Note: the PDK is modified. The flow below ran on ASAP7 with modified .lib files, in which the cells' delays, pin capacitances and power were randomly rescaled. The results are therefore not those of the original ASAP7. The other PDK files (.lef, .gds, wire RC) are unchanged.

--- src/rtl/ne_pkg.sv ---
// Shared state type and default widths for the ne datapath blocks:
// load controller, result store unit and SDRAM controller.
package ne_pkg;

   localparam int NE_DATA_W       = 16;
   localparam int NE_SDRAM_ADDR_W = 24;

   typedef enum logic [2:0] {
      ST_IDLE = 3'd0,
      ST_RD   = 3'd1,
      ST_CAP  = 3'd2,
      ST_WR   = 3'd3,
      ST_DONE = 3'd4
   } store_state_t;

endpackage

--- src/rtl/result_store_unit.sv ---
// Writeback engine: streams STORE_DEPTH words from local result memory to SDRAM
// through a req/ack write handshake, then pulses store_done.
module result_store_unit
   import ne_pkg::*;
#(
   parameter int                        STORE_DEPTH  = 256,
   parameter int                        ADDR_W       = 10,
   parameter int                        DATA_W       = NE_DATA_W,
   parameter int                        SDRAM_ADDR_W = NE_SDRAM_ADDR_W,
   parameter logic [SDRAM_ADDR_W-1:0]   SDRAM_BASE   = '0
) (
   input  logic                    clk,
   input  logic                    reset,
   input  logic                    start,
   output logic                    mem_rd_en,
   output logic [ADDR_W-1:0]       mem_address,
   input  logic [DATA_W-1:0]       mem_dout,
   output logic                    sdram_wr_req,
   output logic [SDRAM_ADDR_W-1:0] sdram_wr_addr,
   output logic [DATA_W-1:0]       sdram_din,
   input  logic                    sdram_wr_ack,
   output logic                    busy,
   output logic                    store_done,
   output logic [ADDR_W:0]         word_count
);

   localparam logic [ADDR_W-1:0] LAST_IDX = ADDR_W'(STORE_DEPTH - 1);
   localparam logic [ADDR_W-1:0] IDX_ONE  = ADDR_W'(1);
   localparam logic [ADDR_W:0]   CNT_ONE  = (ADDR_W + 1)'(1);

   store_state_t              state_q, state_d;
   logic [ADDR_W-1:0]         idx_q, idx_d;
   logic [DATA_W-1:0]         data_q, data_d;
   logic [SDRAM_ADDR_W-1:0]   wr_addr_q, wr_addr_d;
   logic [ADDR_W:0]           count_q, count_d;

   always_comb begin
      // NOTE: every next-state signal gets its hold value first, so no path through
      // the case statement can leave one unassigned and infer a latch.
      state_d   = state_q;
      idx_d     = idx_q;
      data_d    = data_q;
      wr_addr_d = wr_addr_q;
      count_d   = count_q;

      case (state_q)
         ST_IDLE: begin
            if (start) begin
               idx_d   = '0;
               count_d = '0;
               state_d = ST_RD;
            end
         end
         ST_RD:   state_d = ST_CAP;
         ST_CAP: begin
            // Address is latched with the data so both stay frozen across ack wait states.
            data_d    = mem_dout;
            wr_addr_d = SDRAM_BASE + SDRAM_ADDR_W'(idx_q);
            state_d   = ST_WR;
         end
         ST_WR: begin
            if (sdram_wr_ack) begin
               count_d = count_q + CNT_ONE;
               if (idx_q == LAST_IDX) begin
                  state_d = ST_DONE;
               end else begin
                  idx_d   = idx_q + IDX_ONE;
                  state_d = ST_RD;
               end
            end
         end
         ST_DONE: state_d = ST_IDLE;
         default: state_d = ST_IDLE;
      endcase
   end

   // NOTE: state registers use non-blocking assignments so every flop samples
   // the pre-edge values of the others, regardless of block ordering.
   always_ff @(posedge clk or posedge reset) begin
      if (reset) begin
         state_q   <= ST_IDLE;
         idx_q     <= '0;
         data_q    <= '0;
         wr_addr_q <= '0;
         count_q   <= '0;
      end else begin
         state_q   <= state_d;
         idx_q     <= idx_d;
         data_q    <= data_d;
         wr_addr_q <= wr_addr_d;
         count_q   <= count_d;
      end
   end

   assign mem_rd_en     = (state_q == ST_RD);
   assign mem_address   = idx_q;
   assign sdram_wr_req  = (state_q == ST_WR);
   assign sdram_wr_addr = wr_addr_q;
   assign sdram_din     = data_q;
   assign busy          = (state_q != ST_IDLE);
   assign store_done    = (state_q == ST_DONE);
   assign word_count    = count_q;

endmodule

--- config.mk ---
export PLATFORM = asap7
export DESIGN_NAME = result_store_unit
export DESIGN_NICKNAME = d
export VERILOG_FILES = /design/src/rtl/ne_pkg.sv /design/src/rtl/result_store_unit.sv
export SDC_FILE = /design/constraint.sdc
export NUM_CORES = 1
export LEC_CHECK = 0
export ABC_AREA = 1
export ABC_CLOCK_PERIOD_IN_PS = 720
export BUFFER_PORTS_ARGS = -buffer_cell BUFx2_ASAP7_75t_R
export CAP_MARGIN = 25
export CORE_UTILIZATION = 45
export CORNER = TC
export DETAILED_ROUTE_END_ITERATION = 16
export PLACE_DENSITY = 0.72
export REMOVE_ABC_BUFFERS = 1
export SLEW_MARGIN = 10
export SYNTH_ARGS = -nofsm -noshare
export SYNTH_HDL_FRONTEND = slang
export SYNTH_SLANG_ARGS = --single-unit
export TC_NLDM_LIB_FILES = /design/modified/asap7sc7p5t_AO_RVT_TT_nldm_211120.lib /design/modified/asap7sc7p5t_INVBUF_RVT_TT_nldm_220122.lib /design/modified/asap7sc7p5t_OA_RVT_TT_nldm_211120.lib /design/modified/asap7sc7p5t_SIMPLE_RVT_TT_nldm_211120.lib /design/modified/asap7sc7p5t_SEQ_RVT_TT_nldm_220123.lib
--- constraint.sdc ---
# times in ps, capacitances in fF
create_clock -name clk -period 720 [get_ports clk]
set_input_delay 144 -clock clk [delete_from_list [all_inputs] [get_ports clk]]
set_output_delay 144 -clock clk [all_outputs]
set_load 1 [all_outputs]
--- asap7_excerpts/config.mk ---
# From asap7/config.mk (excerpt)
# The design's config.mk overrides what is set with ?=.
export DONT_USE_CELLS          = *x1p*_ASAP7* *xp*_ASAP7*
export DONT_USE_CELLS          += SDF* ICG*
export MIN_ROUTING_LAYER       ?= M2
export MIN_CLK_ROUTING_LAYER   ?= M4
export MAX_ROUTING_LAYER       ?= M7
--- asap7_excerpts/tech.lef ---
# From asap7/lef/asap7_tech_1x_201209.lef (excerpt)
LAYER M2
  TYPE ROUTING ;
  DIRECTION HORIZONTAL ;
  WIDTH 0.018 ;
  PITCH 0.045 0.036 ;
END M2
LAYER M3
  TYPE ROUTING ;
  DIRECTION VERTICAL ;
  PITCH 0.036 ;
  WIDTH 0.018 ;
END M3
LAYER M4
  TYPE ROUTING ;
  DIRECTION HORIZONTAL ;
  PITCH 0.048 ;
  WIDTH 0.024 ;
END M4
LAYER M5
  TYPE ROUTING ;
  DIRECTION VERTICAL ;
  PITCH 0.048 ;
  WIDTH 0.024 ;
END M5
LAYER M6
  TYPE ROUTING ;
  DIRECTION HORIZONTAL ;
  PITCH 0.064 ;
  WIDTH 0.032 ;
END M6
LAYER M7
  TYPE ROUTING ;
  DIRECTION VERTICAL ;
  PITCH 0.064 ;
  WIDTH 0.032 ;
  TYPE ROUTING ;
  DIRECTION VERTICAL ;
END M7
# From asap7/lef/asap7sc7p5t_28_R_1x_220121a.lef (excerpt)
SITE asap7sc7p5t
  CLASS CORE ;
  SIZE 0.054 BY 0.270 ;
END asap7sc7p5t
--- asap7_excerpts/setRC.tcl ---
# From asap7/setRC.tcl (excerpt)
# kohm/um and fF/um, for estimates until the routed wires are extracted.
set_layer_rc -layer M2 -resistance 4.62311E-02 -capacitance 1.84542E-01
set_layer_rc -layer M3 -resistance 3.63251E-02 -capacitance 1.53955E-01
set_layer_rc -layer M4 -resistance 2.03083E-02 -capacitance 1.89434E-01
set_layer_rc -layer M5 -resistance 1.93005E-02 -capacitance 1.71593E-01
set_layer_rc -layer M6 -resistance 1.18619E-02 -capacitance 1.76146E-01
set_layer_rc -layer M7 -resistance 1.25311E-02 -capacitance 1.47030E-01
set_wire_rc -signal -resistance 3.23151E-02 -capacitance 1.73323E-01
set_wire_rc -clock -resistance 5.13971E-02 -capacitance 1.44549E-01
--- asap7_excerpts/modified/cells.lib ---
/* modified .lib: these are not the original PDK's values */
/* An excerpt, not the whole library; the values are the modified ones that the flow read. Cells:
   for some kinds of gate, the type with the most instances after synthesis of the first run. It
   also covers part of the worst setup path after synthesis of the first run. Delay tables are given
   for some arcs of that path, cut to the rows and columns near its slews and loads. Further tables
   are examples, with their first few index points only. Units and nominal conditions, the same in
   each file, are given once. Everything else is left out. */
/* /design/modified/asap7sc7p5t_AO_RVT_TT_nldm_211120.lib (modified) */
library (asap7sc7p5t_AO_RVT_TT_nldm_211120) {
  delay_model : table_lookup;
  capacitive_load_unit (1,ff);
  leakage_power_unit : "1pW";
  time_unit : "1ps";
  voltage_unit : "1V";
  input_threshold_pct_fall : 50;
  input_threshold_pct_rise : 50;
  nom_voltage : 0.7;
  output_threshold_pct_fall : 50;
  output_threshold_pct_rise : 50;
  slew_lower_threshold_pct_fall : 10;
  slew_lower_threshold_pct_rise : 10;
  slew_upper_threshold_pct_fall : 90;
  slew_upper_threshold_pct_rise : 90;
  lu_table_template (delay_template_7x7_x1) {
    variable_1 : input_net_transition;
    variable_2 : total_output_net_capacitance;
  }
  power_lut_template (power_template_7x7_x1) {
    variable_1 : input_transition_time;
    variable_2 : total_output_net_capacitance;
  }
  cell (AO21x1_ASAP7_75t_R) {
    area : 0.08748;
    leakage_power () {
      value : 274.213;
    }
    pin (Y) {
      direction : output;
      function : "(A1 * A2) + (B)";
      max_capacitance : 46.08;
      timing () {
        related_pin : "A1";
        timing_sense : positive_unate;
        timing_type : combinational;
        cell_rise (delay_template_7x7_x1) {
          index_1 ("5, 10, 20");
          index_2 ("0.72, 1.44, 2.88");
          values ( \
            "18.0065, 21.5407, 27.9627", \
            "19.203, 22.7355, 29.1516", \
            "21.4007, 24.937, 31.3662" \
          );
        }
      }
      internal_power () {
        related_pin : "B";
        when : "(!A1 * !A2)";
        rise_power (power_template_7x7_x1) {
          index_1 ("5, 10, 20");
          index_2 ("0.72, 1.44");
          values ( \
            "0.0737826, 0.076742", \
            "0.0707458, 0.073538", \
            "0.0677703, 0.0701236" \
          );
        }
      }
    }
    pin (A1) {
      direction : input;
      capacitance : 0.483742;
    }
    pin (A2) {
      direction : input;
      capacitance : 0.495917;
    }
    pin (B) {
      direction : input;
      capacitance : 0.496541;
    }
  }
}
/* /design/modified/asap7sc7p5t_INVBUF_RVT_TT_nldm_220122.lib (modified) */
library (asap7sc7p5t_INVBUF_RVT_TT_nldm_211120) {
  lu_table_template (delay_template_7x7_x1) {
    variable_1 : input_net_transition;
    variable_2 : total_output_net_capacitance;
  }
  cell (BUFx2_ASAP7_75t_R) {
    area : 0.0729;
    leakage_power () {
      value : 178.718;
    }
    pin (Y) {
      direction : output;
      function : "A";
      max_capacitance : 92.16;
      timing () {
        related_pin : "A";
        timing_sense : positive_unate;
        timing_type : combinational;
        cell_fall (delay_template_7x7_x1) {
          index_1 ("40, 80, 160");
          index_2 ("11.52, 23.04");
          values ( \
            "40.1914, 55.7758", \
            "48.0764, 63.7959", \
            "59.1244, 74.8257" \
          );
        }
      }
    }
    pin (A) {
      direction : input;
      capacitance : 0.571679;
    }
  }
  cell (INVx1_ASAP7_75t_R) {
    area : 0.04374;
    leakage_power () {
      value : 78.273;
    }
    pin (Y) {
      direction : output;
      function : "!A";
      max_capacitance : 46.08;
    }
    pin (A) {
      direction : input;
      capacitance : 0.570334;
    }
  }
  cell (INVx3_ASAP7_75t_R) {
    area : 0.0729;
    pin (Y) {
      direction : output;
      function : "!A";
      max_capacitance : 92.16;
      timing () {
        related_pin : "A";
        timing_sense : negative_unate;
        timing_type : combinational;
        cell_rise (delay_template_7x7_x1) {
          index_1 ("40, 80");
          index_2 ("1.44, 2.88, 5.76");
          values ( \
            "18.8081, 24.7696, 33.6464", \
            "25.251, 33.4904, 45.6894" \
          );
        }
      }
    }
    pin (A) {
      direction : input;
      capacitance : 1.62551;
    }
  }
}
/* /design/modified/asap7sc7p5t_OA_RVT_TT_nldm_211120.lib (modified) */
library (asap7sc7p5t_OA_RVT_TT_nldm_211120) {
  lu_table_template (delay_template_7x7_x1) {
    variable_1 : input_net_transition;
    variable_2 : total_output_net_capacitance;
  }
  cell (OAI21x1_ASAP7_75t_R) {
    area : 0.11664;
    leakage_power () {
      value : 172.305;
    }
    pin (Y) {
      direction : output;
      function : "(!A1 * !A2) + (!B)";
      max_capacitance : 46.08;
      timing () {
        related_pin : "A1";
        timing_sense : negative_unate;
        timing_type : combinational;
        cell_rise (delay_template_7x7_x1) {
          index_1 ("5, 10, 20");
          index_2 ("0.72, 1.44");
          values ( \
            "11.1581, 14.2359", \
            "12.7965, 15.9052", \
            "16.1948, 19.4648" \
          );
        }
      }
    }
    pin (A1) {
      direction : input;
      capacitance : 1.24589;
    }
    pin (A2) {
      direction : input;
      capacitance : 1.0668;
    }
    pin (B) {
      direction : input;
      capacitance : 1.40077;
    }
  }
}
/* /design/modified/asap7sc7p5t_SIMPLE_RVT_TT_nldm_211120.lib (modified) */
library (asap7sc7p5t_SIMPLE_RVT_TT_nldm_211120) {
  lu_table_template (delay_template_7x7_x1) {
    variable_1 : input_net_transition;
    variable_2 : total_output_net_capacitance;
  }
  power_lut_template (power_template_7x7_x1) {
    variable_1 : input_transition_time;
    variable_2 : total_output_net_capacitance;
  }
  cell (AND3x1_ASAP7_75t_R) {
    area : 0.08748;
    leakage_power () {
      value : 245.854;
    }
    pin (Y) {
      direction : output;
      function : "(A * B * C)";
      max_capacitance : 46.08;
      timing () {
        related_pin : "A";
        timing_sense : positive_unate;
        timing_type : combinational;
        cell_rise (delay_template_7x7_x1) {
          index_1 ("5, 10, 20");
          index_2 ("0.72, 1.44, 2.88");
          values ( \
            "19.7129, 23.117, 28.9388", \
            "20.8791, 24.3258, 30.0807", \
            "23.4586, 26.8062, 32.6178" \
          );
        }
      }
    }
    pin (A) {
      direction : input;
      capacitance : 0.636935;
    }
    pin (B) {
      direction : input;
      capacitance : 0.597256;
    }
    pin (C) {
      direction : input;
      capacitance : 0.596473;
    }
  }
  cell (NAND2x1_ASAP7_75t_R) {
    area : 0.08748;
    leakage_power () {
      value : 172.435;
    }
    pin (Y) {
      direction : output;
      function : "(!A) + (!B)";
      max_capacitance : 46.08;
      timing () {
        related_pin : "A";
        timing_sense : negative_unate;
        timing_type : combinational;
        cell_rise (delay_template_7x7_x1) {
          index_1 ("5, 10");
          index_2 ("0.72, 1.44, 2.88");
          values ( \
            "10.896, 14.0084, 20.0789", \
            "12.6971, 15.9117, 21.962" \
          );
        }
      }
    }
    pin (A) {
      direction : input;
      capacitance : 1.13871;
    }
    pin (B) {
      direction : input;
      capacitance : 1.13888;
    }
  }
  cell (NOR2x1_ASAP7_75t_R) {
    area : 0.08748;
    leakage_power () {
      value : 160.022;
    }
    pin (Y) {
      direction : output;
      function : "(!A * !B)";
      max_capacitance : 46.08;
      internal_power () {
        related_pin : "B";
        rise_power (power_template_7x7_x1) {
          index_1 ("5, 10");
          index_2 ("0.72, 1.44, 2.88");
          values ( \
            "0.19843, 0.202319, 0.205114", \
            "0.192139, 0.198123, 0.199783" \
          );
        }
      }
    }
    pin (A) {
      direction : input;
      capacitance : 1.1015;
    }
    pin (B) {
      direction : input;
      capacitance : 1.1189;
    }
  }
  cell (NOR3x2_ASAP7_75t_R) {
    area : 0.2916;
    pin (Y) {
      direction : output;
      function : "(!A * !B * !C)";
      max_capacitance : 92.16;
      timing () {
        related_pin : "A";
        timing_sense : negative_unate;
        timing_type : combinational;
        cell_fall (delay_template_7x7_x1) {
          index_1 ("20, 40");
          index_2 ("5.76, 11.52");
          values ( \
            "19.6601, 28.5929", \
            "25.6916, 34.8986" \
          );
        }
      }
    }
    pin (A) {
      direction : input;
      capacitance : 2.92914;
    }
    pin (B) {
      direction : input;
      capacitance : 2.86455;
    }
    pin (C) {
      direction : input;
      capacitance : 2.64251;
    }
  }
  cell (OR3x1_ASAP7_75t_R) {
    area : 0.08748;
    leakage_power () {
      value : 132.374;
    }
    pin (Y) {
      direction : output;
      function : "(A) + (B) + (C)";
      max_capacitance : 46.08;
      timing () {
        related_pin : "A";
        timing_sense : positive_unate;
        timing_type : combinational;
        cell_rise (delay_template_7x7_x1) {
          index_1 ("5, 10, 20");
          index_2 ("0.72, 1.44, 2.88");
          values ( \
            "18.0944, 22.2564, 30.1658", \
            "20.3733, 24.5275, 32.4493", \
            "24.2833, 28.4475, 36.3781" \
          );
        }
      }
    }
    pin (A) {
      direction : input;
      capacitance : 0.567849;
    }
    pin (B) {
      direction : input;
      capacitance : 0.53094;
    }
    pin (C) {
      direction : input;
      capacitance : 0.531214;
    }
  }
  cell (TIEHIx1_ASAP7_75t_R) {
    area : 0.04374;
    leakage_power () {
      value : 1.04343;
    }
    pin (H) {
      direction : output;
      function : "1";
    }
  }
  cell (XOR2x2_ASAP7_75t_R) {
    area : 0.16038;
    leakage_power () {
      value : 327.834;
    }
    pin (Y) {
      direction : output;
      function : "(A * !B) + (!A * B)";
      max_capacitance : 92.16;
      timing () {
        related_pin : "A";
        timing_sense : positive_unate;
        timing_type : combinational;
        when : "!B";
        cell_rise (delay_template_7x7_x1) {
          index_1 ("5, 10, 20");
          index_2 ("1.44, 2.88, 5.76");
          values ( \
            "18.3659, 21.4806, 26.8188", \
            "19.3276, 22.4403, 27.7784", \
            "21.111, 24.2091, 29.5286" \
          );
        }
      }
    }
    pin (A) {
      direction : input;
      capacitance : 0.920837;
    }
    pin (B) {
      direction : input;
      capacitance : 0.972031;
    }
  }
}
/* /design/modified/asap7sc7p5t_SEQ_RVT_TT_nldm_220123.lib (modified) */
library (asap7sc7p5t_SEQ_RVT_TT_nldm_220123) {
  lu_table_template (delay_template_7x7) {
    variable_1 : input_net_transition;
    variable_2 : total_output_net_capacitance;
  }
  power_lut_template (passive_power_template_7x1) {
    variable_1 : input_transition_time;
  }
  cell (DFFASRHQNx1_ASAP7_75t_R) {
    area : 0.37908;
    leakage_power () {
      value : 614.622;
    }
    pin (QN) {
      direction : output;
      function : "IQN";
      max_capacitance : 46.08;
      timing () {
        related_pin : "CLK";
        timing_sense : non_unate;
        timing_type : rising_edge;
        cell_fall (delay_template_7x7) {
          index_1 ("5, 10");
          index_2 ("2.88, 5.76");
          values ( \
            "84.0201, 100.807", \
            "86.1818, 102.968" \
          );
        }
      }
    }
    pin (CLK) {
      direction : input;
      capacitance : 0.546221;
      internal_power () {
        when : "(!D * !RESETN * !SETN * !QN)";
        rise_power (passive_power_template_7x1) {
          index_1 ("5, 10");
          values ( \
            "0.269684, 0.266749" \
          );
        }
      }
    }
    pin (D) {
      direction : input;
      capacitance : 0.662781;
    }
    pin (RESETN) {
      direction : input;
      capacitance : 0.872952;
    }
    pin (SETN) {
      direction : input;
      capacitance : 1.27375;
    }
    ff (IQN,IQNN) {
      clear : "!SETN";
      clocked_on : "CLK";
      next_state : "!D";
      preset : "!RESETN";
    }
  }
}
Results with the modified .lib:
# Yosys cells after proc, flatten, opt, wreduce, memory -nomap -nowiden
# Cells that the tools add are included.
dict set report totals {
  in_bits 20
  register_bits 50
  output_inout_bits 65
}
dict set report classes {
  add_sub_neg 2
  mux 11
  eq_ne 8
  n_reduce_logical 6
}
# operator n
set ops {}
lappend ops {{10-bit two-way mux} 3}
lappend ops {{11-bit two-way mux} 2}
lappend ops {{11-bit case mux with 2 select lines} 1}
lappend ops {{10-bit case mux with 2 select lines} 1}
lappend ops {{3-bit case mux with 4 select lines} 1}
lappend ops {{11-bit by 1-bit adder with 11-bit output, second input constant} 1}
lappend ops {{10-bit by 1-bit adder with 10-bit output, second input constant} 1}
lappend ops {{10-bit by 8-bit equality test with 1-bit output, second input constant} 1}
lappend ops {{3-bit two-way mux} 3}
lappend ops {{3-bit by 2-bit equality test with 1-bit output, second input constant} 2}
lappend ops {{2-bit != test, second input constant} 2}
lappend ops {{4-bit AND reduction} 1}
lappend ops {{3-bit by 1-bit equality test with 1-bit output, second input constant} 1}
lappend ops {{3-bit equality test, second input constant} 1}
lappend ops {{3-bit logical NOT} 1}
lappend ops {{3-bit AND reduction} 1}
lappend ops {{3-bit nonzero test} 1}
lappend ops {{2-bit by 1-bit != test with 1-bit output, second input constant} 1}
lappend ops {{2-bit AND reduction} 1}
lappend ops {{2-bit nonzero test} 1}

# Depth between registers and ports, before layout
# Gate-level depths: netlist of the first run.
dict set report logic_depth {
  word_depth 4
  ltp_mapped 7
  ltp_nobuf 6
}

# Worst setup path after synthesis of the first run
# Ideal clock, no wire load.
dict set report synth_timing {
  kind {register to output}
  from {register state_q[2]}
  to {output sdram_wr_req}
  slack_ps 386.1
  t_arrival_ps 189.9
  required_time_ps 576.0
  stages_incl_launch_ff 4
  path_cell_list {DFFASRHQNx1 > INVx3 > NOR3x2 > BUFx2}
}
dict set report synth_between {
  elab_chain_len 1
}
# element line
set synth_rtl {}
lappend synth_rtl {{start: declaration} result_store_unit.sv:31} ;# store_state_t state_q, state_d;
lappend synth_rtl {{start signal: assignment} result_store_unit.sv:87} ;# state_q <= state_d;
lappend synth_rtl {{3-bit by 2-bit equality test with 1-bit output} result_store_unit.sv:97} ;# assign sdram_wr_req = (state_q == ST_WR);
lappend synth_rtl {{end: declaration} result_store_unit.sv:18} ;# output logic sdram_wr_req,
# Every way passes these cells.

# Worst setup path in the final report of the first run
# Ends and elaborated chain as after synthesis.

# Cells and area after synthesis of the first run, for the excerpt's cell types
# cell n area_um2
set synth_cells_by_type {}
lappend synth_cells_by_type {INVx1 55 2.406}
lappend synth_cells_by_type {DFFASRHQNx1 50 18.954}
lappend synth_cells_by_type {NOR2x1 46 4.024}
lappend synth_cells_by_type {AO21x1 36 3.149}
lappend synth_cells_by_type {BUFx2 20 1.458}
lappend synth_cells_by_type {NAND2x1 12 1.050}
lappend synth_cells_by_type {AND3x1 11 0.962}
lappend synth_cells_by_type {OAI21x1 10 1.166}
lappend synth_cells_by_type {XOR2x2 9 1.443}
lappend synth_cells_by_type {OR3x1 3 0.262}
lappend synth_cells_by_type {NOR3x2 2 0.583}
lappend synth_cells_by_type {INVx3 1 0.073}
lappend synth_cells_by_type {TIEHIx1 1 0.044}
lappend synth_cells_by_type {{types not in the excerpt (13)} 56 6.386}
lappend synth_cells_by_type {{all cells} 312 41.961}

# Cell delays on the worst setup path before layout of the first run
# Ideal clock, no wire load.
dict set report synth_launch {
  kind {register to output}
  launch_clock_arrival_ps 0.0
}
# cell pins edge_in_out input_slew_ps fanout output_load_fF arc_delay_ps
set synth_arcs {}
lappend synth_arcs {DFFASRHQNx1 {CLK -> QN} {rise -> fall} 0.0 5 3.93 88.0}
lappend synth_arcs {INVx3 {A -> Y} {fall -> rise} 56.1 2 3.57 30.7}
lappend synth_arcs {NOR3x2 {A -> Y} {rise -> fall} 35.2 8 8.88 29.2}
lappend synth_arcs {BUFx2 {A -> Y} {fall -> fall} 49.0 10 11.58 42.0}
dict set report synth_capture {
  t_arrival_ps 189.9
  required_time_ps 576.0
  slack_ps 386.1
}

Results with the modified .lib:
==> impl_metrics.toml, run 1 <==
[run_status]
status = "complete, no violations"

[critical_path]
cp-end-kind = "output port"
r2r_end = "word_count[10]"
regToRegStartpoint = "state_q[2]"
r2r_slack_ps = 335
worstPathArrival_ps = 274
critPathMaxFanout = 17
crit_family = "flip-flops"
crit_path_start = "state_q[2]"
worst-path-stages = 3
path_class = "reg2out"
crit_path_top_delay_cell = "DFFASRHQNx1"
cp_cell_sequence = "INVx3 > NOR3x2 > BUFx2"
rr_worst_depth = 6
startpoint_type = "flop"
cp-endpoint = "sdram_wr_req"
cpPeakStageDelay_ps = 107
worstPathRequired_ps = 576
crit_buf_inv = 2

[sta]
hold_ws_ps = 85.1
finalSetupTns_ps = 0
fmax_ghz = 2.39
slew_headroom = 0.294
min_period_ps = 418
finalClockSkew_ps = 6.13
slew_violations = 0
final_hold_viol_count = 0
worst_slew_pin_slew_ps = 226
setup_viol_count_final = 0
rsz0062_at_grt = "false"
period_share = 0.580

[die]
core_um2 = 90.8
io_pins = 85
initial_utilization = 0.462
fp.dieH_um = 11.7
die_area_um2 = 136
rows = 35
die_w_um = 11.7

[layout]
nNetsFinal = 449
n_antenna_cell = 0
layout_commonest_cell = "BUFx2"
syn2layout_area_growth_pct = 20.4
layout_common_cells = "75 x BUFx2, 54 x INVx1, 50 x DFFASRHQNx1, 50 x TIEHIx1, 46 x NOR2x1"
fill_cells = 503
post_route_cells_drive_above_1_share = 0.267

[synth]
yosysSeqAreaShare = 0.452
synthXorXnorAreaFrac = 0.0344
async_flop_share = 1.00
synthAdderAreaFrac = 0
synthTopCellsByArea = "DFFASRHQNx1 45%, NOR2x1 9.6%, AO21x1 7.5%"
synth_compound_area_frac = 0.179
synth_comb_area_leader = "simple AND/OR/NAND/NOR gates"
synth_ff_type = "DFFASRHQNx1"
syn_avg_cell_area_um2 = 0.134
syn_area_um2 = 42.0
ys_types = 26
synth-simple-area-share = 0.221
netlist_instances = 312
synth-seq-cells = 50
synth_top_area_frac = 0.452
synth_warnings = 1
yosysTopAreaCell = "DFFASRHQNx1"

[clocking]
cts_setup_buffers = 0
clk_pin_slew_worst_paths_ps = 41
numCtsBuffers = 5
cts_htree_levels = 2
cts_sinks = 50
tritoncts = "done"
cts_resized = 0
ctsLongestPathBuffers = 2
insertion_delay_ps = 50
cts_root_buf = "BUFx2"
ctsHoldBuffers = 0

[routing]
viasPerCell = 5.71
ant_nets = 0
remaining_drc_errors = 0
drtIter0Drc = 106
drt-total-wl_um = 763
num_vias = 2856
dr.pass1.iters = 2
drt-wirelength-per-cell_um = 1.53

[pwr]
p_seq_frac = 0.373
p_per_area_nw_per_um2 = 8170
p_clk_frac = 0.089
vdd_ir_drop_max_uv = 2180
p_comb_frac = 0.538
switchingPower_uw = 198
leakage_nw = 59.2
p_int_uw = 214
swShare = 0.481

[global_route]
grt_max_degree = 54
grt_overflow = 0
grt_usage = 0.0715
grt_pass1_wl_um = 1280
grt_pass1_vias = 2738

[min_path]
hold_class = "reg2reg"

[place]
dp_hpwl_um = 589
io_buffer_count = 70
routabilityCongestion = 0.522

[job]
max-cap-violations = 0
## worst register-to-register path, stage delays in order, from the launching register on
cell and delay (ps):
DFFASRHQNx1 105, INVx3 29, NOR3x2 54, NOR2x1 41, NOR3x2 56, INVx2 51, OAI21x1 26
## synthesized netlist by cell type (2+ instances only)
library cell / n
AND4x1: 5
AND3x1: 11
OR3x1: 3
NOR3x2: 2
INVx2: 4
XOR2x2: 9
OAI21x1: 10
DFFASRHQNx1: 50
BUFx2: 20
AND2x2: 8
OA21x2: 5
NAND2x1: 12
AND2x4: 4
NOR2x1: 46
INVx1: 55
AO21x1: 36
AOI21x1: 23
## stage by stage
stage	cells	setup WS, ps	util	power (mW)	area [um2]
finish	500	302	0.556	0.413	50.5
detailed placement	492	338	0.550	0.381	49.9
floorplan	351	357	-	0.326	42.7
global route	500	291	0.556	0.434	50.5
global placement	492	346	0.550	0.377	49.9
CTS	500	300	0.556	0.417	50.5
## area by class of cell
class | count | area (um2) | share of cell area
Sequential cell | 50 | 19.0 | 0.375
Multi-Input combinational cell | 177 | 18.2 | 0.361
Timing Repair Buffer | 71 | 5.19 | 0.103
Tie cell | 64 | 2.80 | 0.0554
Inverter | 60 | 2.73 | 0.0540
Tap cell | 70 | 2.04 | 0.0404
Clock buffer | 5 | 0.365 | 0.00721
Clock inverter | 3 | 0.233 | 0.00462
## flip-flops by register name, indices dropped and copies added, names as in the netlist
register	cells
sdram_din	16
sdram_wr_addr	10
mem_address	10
word_count	11
state_q	3
## power by group through the flow
stage	Clock [mW]	Sequential [mW]	Combinational (mW)
after floorplan	0	0.154	0.172
after global placement	0	0.156	0.221
after detailed placement	0	0.157	0.224
after CTS	0.0379	0.154	0.225
after global routing	0.0405	0.156	0.237
final	0.0368	0.154	0.222
## cell families (layout without fill, tap and decap cells)
family | Yosys count | count (layout)
and+or+nand+nor | 94 | 94
buffers and inverters | 83 | 139
AOI/OAI and AO/OA | 74 | 74
DFF | 50 | 50
xor gates and xnor gates | 9 | 9
other | 2 | 64
## worst min-delay path by stage
stage | start | endpoint | depth (start not counted)
2_1_floorplan | word_count[10] | word_count[10] | 2
3_3_place_gp | word_count[10] | word_count[10] | 2
3_5_place_dp | word_count[10] | word_count[10] | 2
4_1_cts | word_count[10] | word_count[10] | 2
5_1_grt | sdram_din[12] | sdram_din[12] | 2
6_report | mem_address[1] | mem_address[1] | 1
## metal layers
metal / vias up / track usage / share of wire / routed length, um
M7: - / 0 / 0 / 0
M6: 0 / 0 / 0 / 0
M5: 0 / 0.0239 / 0.050 / 38
M4: 43 / 0.0242 / 0.10 / 78
M3: 159 / 0.138 / 0.46 / 352
M2: 1535 / 0.165 / 0.38 / 293
M1: 1119 / - / - / -
Note: power is estimated with default switching activity, not from simulation.
==> run 2, diff against run 1 <==
- ABC_CLOCK_PERIOD_IN_PS: 720 -> 340
- PLACE_DENSITY: 0.72 -> 0.75
- clock period: 720 -> 340 ps (I/O delays scaled with it)
Results with the modified .lib:
==> impl_metrics.toml, run 2 (synthesized netlist as in run 1, its figures left out) <==
[critical_path]
worst-path-stages = 4
cpPeakStageDelay_ps = 106
cp-end-kind = "output port"
critPathMaxFanout = 5
rr_worst_depth = 7
worstPathArrival_ps = 259
worstPathRequired_ps = 272
crit_buf_inv = 3
crit_family = "flip-flops"
startpoint_type = "flop"
crit_path_top_delay_cell = "DFFASRHQNx1"
path_class = "reg2out"
cp_cell_sequence = "INVx3 > NOR3x2 > BUFx3 > BUFx2"

[sta]
period_share = 0.962
rsz0062_at_grt = "false"
slew_headroom = 0.562
fmax_ghz = 3.06
finalSetupTns_ps = 0
finalClockSkew_ps = 6.88
worst_slew_pin_slew_ps = 140
slew_violations = 0
hold_ws_ps = 19.6
final_hold_viol_count = 0
min_period_ps = 327
postLayoutSetupSlackWorst_ps = 12.8
setup_viol_count_final = 0

[global_route]
grt_overflow = 0
grt_max_degree = 54
grt_usage = 0.0711
grt_pass1_wl_um = 1270
grt_pass1_vias = 2742

[routing]
ant_nets = 0
drt-wirelength-per-cell_um = 1.54
drtIter0Drc = 51
dr.pass1.iters = 3
viasPerCell = 5.79
num_vias = 2924
remaining_drc_errors = 0
drt-total-wl_um = 777

[pwr]
power_uw = 892
p_clk_frac = 0.094
p_seq_frac = 0.362
p_per_area_nw_per_um2 = 17400
switchingPower_uw = 428
swShare = 0.480
vdd_ir_drop_max_uv = 5630
leakage_nw = 60.5
p_comb_frac = 0.544
p_int_uw = 464

[place]
place_area_um2 = 50.5
placed_cells = 497
io_buffer_count = 70
routabilityCongestion = 0.512
dp_hpwl_um = 597
dp_slack_ps = 25.3

[clocking]
cts_htree_levels = 2
cts_resized = 0
cts_setup_buffers = 0
numCtsBuffers = 5
clk_pin_slew_worst_paths_ps = 47
cts_root_buf = "BUFx2"
insertion_delay_ps = 52
ctsLongestPathBuffers = 2
tritoncts = "done"
cts_sinks = 50
ctsHoldBuffers = 0

[run_status]
status = "complete, no violations"

[min_path]
hold_class = "in2reg"
whs_path_depth = 2

[layout]
nNetsFinal = 454
postLayoutCellArea_um2 = 51.4
layout_common_cells = "75 x BUFx2, 54 x INVx1, 50 x DFFASRHQNx1, 50 x TIEHIx1, 46 x NOR2x1"
final_cells = 505
n_antenna_cell = 0
syn2layout_area_growth_pct = 22.4
layout_commonest_cell = "BUFx2"
largest_reg_flops = 16
post_route_cells_drive_above_1_share = 0.276
fin_util = 0.566

[die]
fp.dieH_um = 11.7
die_w_um = 11.7
die_area_um2 = 136
core_um2 = 90.8
io_pins = 85
rows = 35
initial_utilization = 0.462

[job]
max-cap-violations = 0
-- run 2: cell types whose count changed in the layout (fill, tap and decap cells not counted) --
cell	before	now
INVx3	1	3
INVx4	2	1
CKINVDCx6p67	0	1
INVx2	6	4
BUFx3	1	4
BUFx6f	0	2
-- run 2: cell type report --
cell class	count	area, um2
clock buffer	5	0.365
clock inverter	3	0.510
fill	506	39.5
inverter	60	2.74
multi-input combinational	177	18.2
sequential	50	19.0
tap	70	2.04
tie	64	2.80
timing repair buffer	76	5.74
-- run 2: worst paths after layout --
check | slack [ps] | to | from
max in group asynchronous | 230 | sdram_wr_addr[0] | reset
min reg2reg | 81 | word_count[10] | word_count[10]
max | 13 | sdram_wr_req | state_q[2]
max reg2reg | 23 | mem_address[9] | state_q[2]
min | 20 | sdram_din[8] | mem_dout[8]
min in group asynchronous | 28 | sdram_din[10] | reset
-- run 2: power by group through the flow --
stage,clock (mW),combinational (mW),sequential [mW]
floorplan,0,0.363,0.326
CTS,0.0869,0.490,0.323
detailed placement,0,0.488,0.330
global route,0.0916,0.519,0.328
finish,0.0841,0.485,0.323
global placement,0,0.481,0.328
-- run 2: layer usage --
layer  track usage  routed length (um)  vias up
M4          0.0236                  78       48
M5          0.0208                  32        0
M3           0.142                 373      183
M2           0.161                 292     1564
M1               -                   -     1129
M7               0                   0        -
M6               0                   0        0
==> run 3, diff against run 2 <==
- SETUP_SLACK_MARGIN: not set -> 20.0
Results with the modified .lib:
==> impl_metrics.toml, run 3 (synthesized netlist as in run 1, its figures left out) <==
[die]
die_w_um = 11.7
io_pins = 85
rows = 35
initial_utilization = 0.462
core_um2 = 90.8
die_area_um2 = 136
fp.dieH_um = 11.7

[routing]
drtIter0Drc = 59
drt-total-wl_um = 783
viasPerCell = 5.79
remaining_drc_errors = 0
ant_nets = 0
dr.pass1.iters = 3
num_vias = 2951
drt-wirelength-per-cell_um = 1.54

[sta]
worst_slew_pin_slew_ps = 138
period_share = 0.904
rsz0062_at_grt = "false"
min_period_ps = 307
setup_viol_count_final = 0
finalClockSkew_ps = 6.95
slew_violations = 0
fmax_ghz = 3.25
final_hold_viol_count = 0
slew_headroom = 0.568

[clocking]
cts_sinks = 50
ctsHoldBuffers = 0
cts_setup_buffers = 3
numCtsBuffers = 5
clk_pin_slew_worst_paths_ps = 48
cts_htree_levels = 2
cts_root_buf = "BUFx2"
tritoncts = "done"
ctsLongestPathBuffers = 2
insertion_delay_ps = 52
cts_resized = 0

[place]
dp_hpwl_um = 597
place_area_um2 = 50.5
routabilityCongestion = 0.512
io_buffer_count = 70

[global_route]
grt_pass1_vias = 2760
grt_overflow = 0
grt_max_degree = 54
grt_usage = 0.0716
grt_pass1_wl_um = 1270

[run_status]
status = "complete, no violations"

[critical_path]
cpPeakStageDelay_ps = 95
cp_cell_sequence = "INVx3 > NOR3x2 > BUFx3 > BUFx2"
crit_path_start = "state_q[2]"
startpoint_type = "flop"
worstPathRequired_ps = 272
regToRegStartpoint = "state_q[2]"
worstPathArrival_ps = 239
crit_path_top_delay_cell = "DFFASRHQNx1"
crit_family = "flip-flops"
critPathMaxFanout = 5
cp-end-kind = "output port"
crit_buf_inv = 3
path_class = "reg2out"

[layout]
layout_commonest_cell = "BUFx2"
fill_cells = 508
nNetsFinal = 459
largest_reg_flops = 16
n_antenna_cell = 0
post_route_cells_drive_above_1_share = 0.284
layout_common_cells = "75 x BUFx2, 54 x INVx1, 50 x DFFASRHQNx1, 50 x TIEHIx1, 46 x NOR2x1"
syn2layout_area_growth_pct = 23.5
postLayoutCellArea_um2 = 51.8

[min_path]
min_from = "mem_dout[8]"
hold_class = "in2reg"

[pwr]
leakage_nw = 61.3
vdd_ir_drop_max_uv = 5670
power_uw = 901
p_per_area_nw_per_um2 = 17400

[job]
max-cap-violations = 0
## run 3: path summary, 6_finish.rpt
check | end | slack (ps) | depth (start not counted)
setup reg to reg | mem_address[9] | 34 | 7
max in group asynchronous | sdram_din[5] | 229 | 3
hold / removal | sdram_din[8] | 19 | 2
hold reg to reg | word_count[10] | 81 | 2
min in group asynchronous | sdram_din[11] | 29 | 2
setup / recovery | sdram_wr_req | 33 | 4
## run 3: power breakdown
| part | internal [mW] | switching (mW) |
|---|---|---|
| clock network | 0.0169 | 0.0672 |
| logic | 0.195 | 0.306 |
| registers | 0.259 | 0.0576 |
| total | 0.471 | 0.431 |
## run 3: layout make-up
class / instances / area (um2) / share of cell area
clock inverters: 3 / 0.510 / 0.00985
tie cells: 64 / 2.80 / 0.0540
flip-flops and latches: 50 / 19.0 / 0.366
multi-input cells: 177 / 18.2 / 0.352
clock buffers: 5 / 0.365 / 0.00703
well taps: 70 / 2.04 / 0.0394
inverters: 60 / 2.74 / 0.0529
repair buffers: 81 / 6.18 / 0.119
## run 3: stage by stage
| step | setup WS, ps | std cells | setup TNS, ps | hold slack, ps | util |
|---|---|---|---|---|---|
| floorplan | -11.9 | 351 | -78.9 | 75.4 | - |
| global placement | 32.4 | 497 | 0 | 83.4 | 0.556 |
| detailed placement | 25.3 | 497 | 0 | 84.8 | 0.556 |
| CTS | 20.7 | 508 | 0 | 20.1 | 0.569 |
| global route | 21.4 | 510 | 0 | 17.0 | 0.570 |
| finish | 32.7 | 510 | 0 | 19.5 | 0.570 |
## run 3: worst reg2reg max path, stage delays in order (launching register included)
cell and delay (ps):
DFFASRHQNx1 95, BUFx3 26, AND2x2 23, AND3x1 29, NOR3x2 43, BUFx3 37
AOI21x1 18, AOI21x1 16
## run 3: layer usage
layer / wire, um / up-vias / track usage
M1: - / 1139 / -
M2: 295 / 1575 / 0.162
M3: 375 / 189 / 0.144
M4: 79 / 48 / 0.0236
M5: 32 / 0 / 0.0208
M6: 0 / 0 / 0
M7: 0 / - / 0
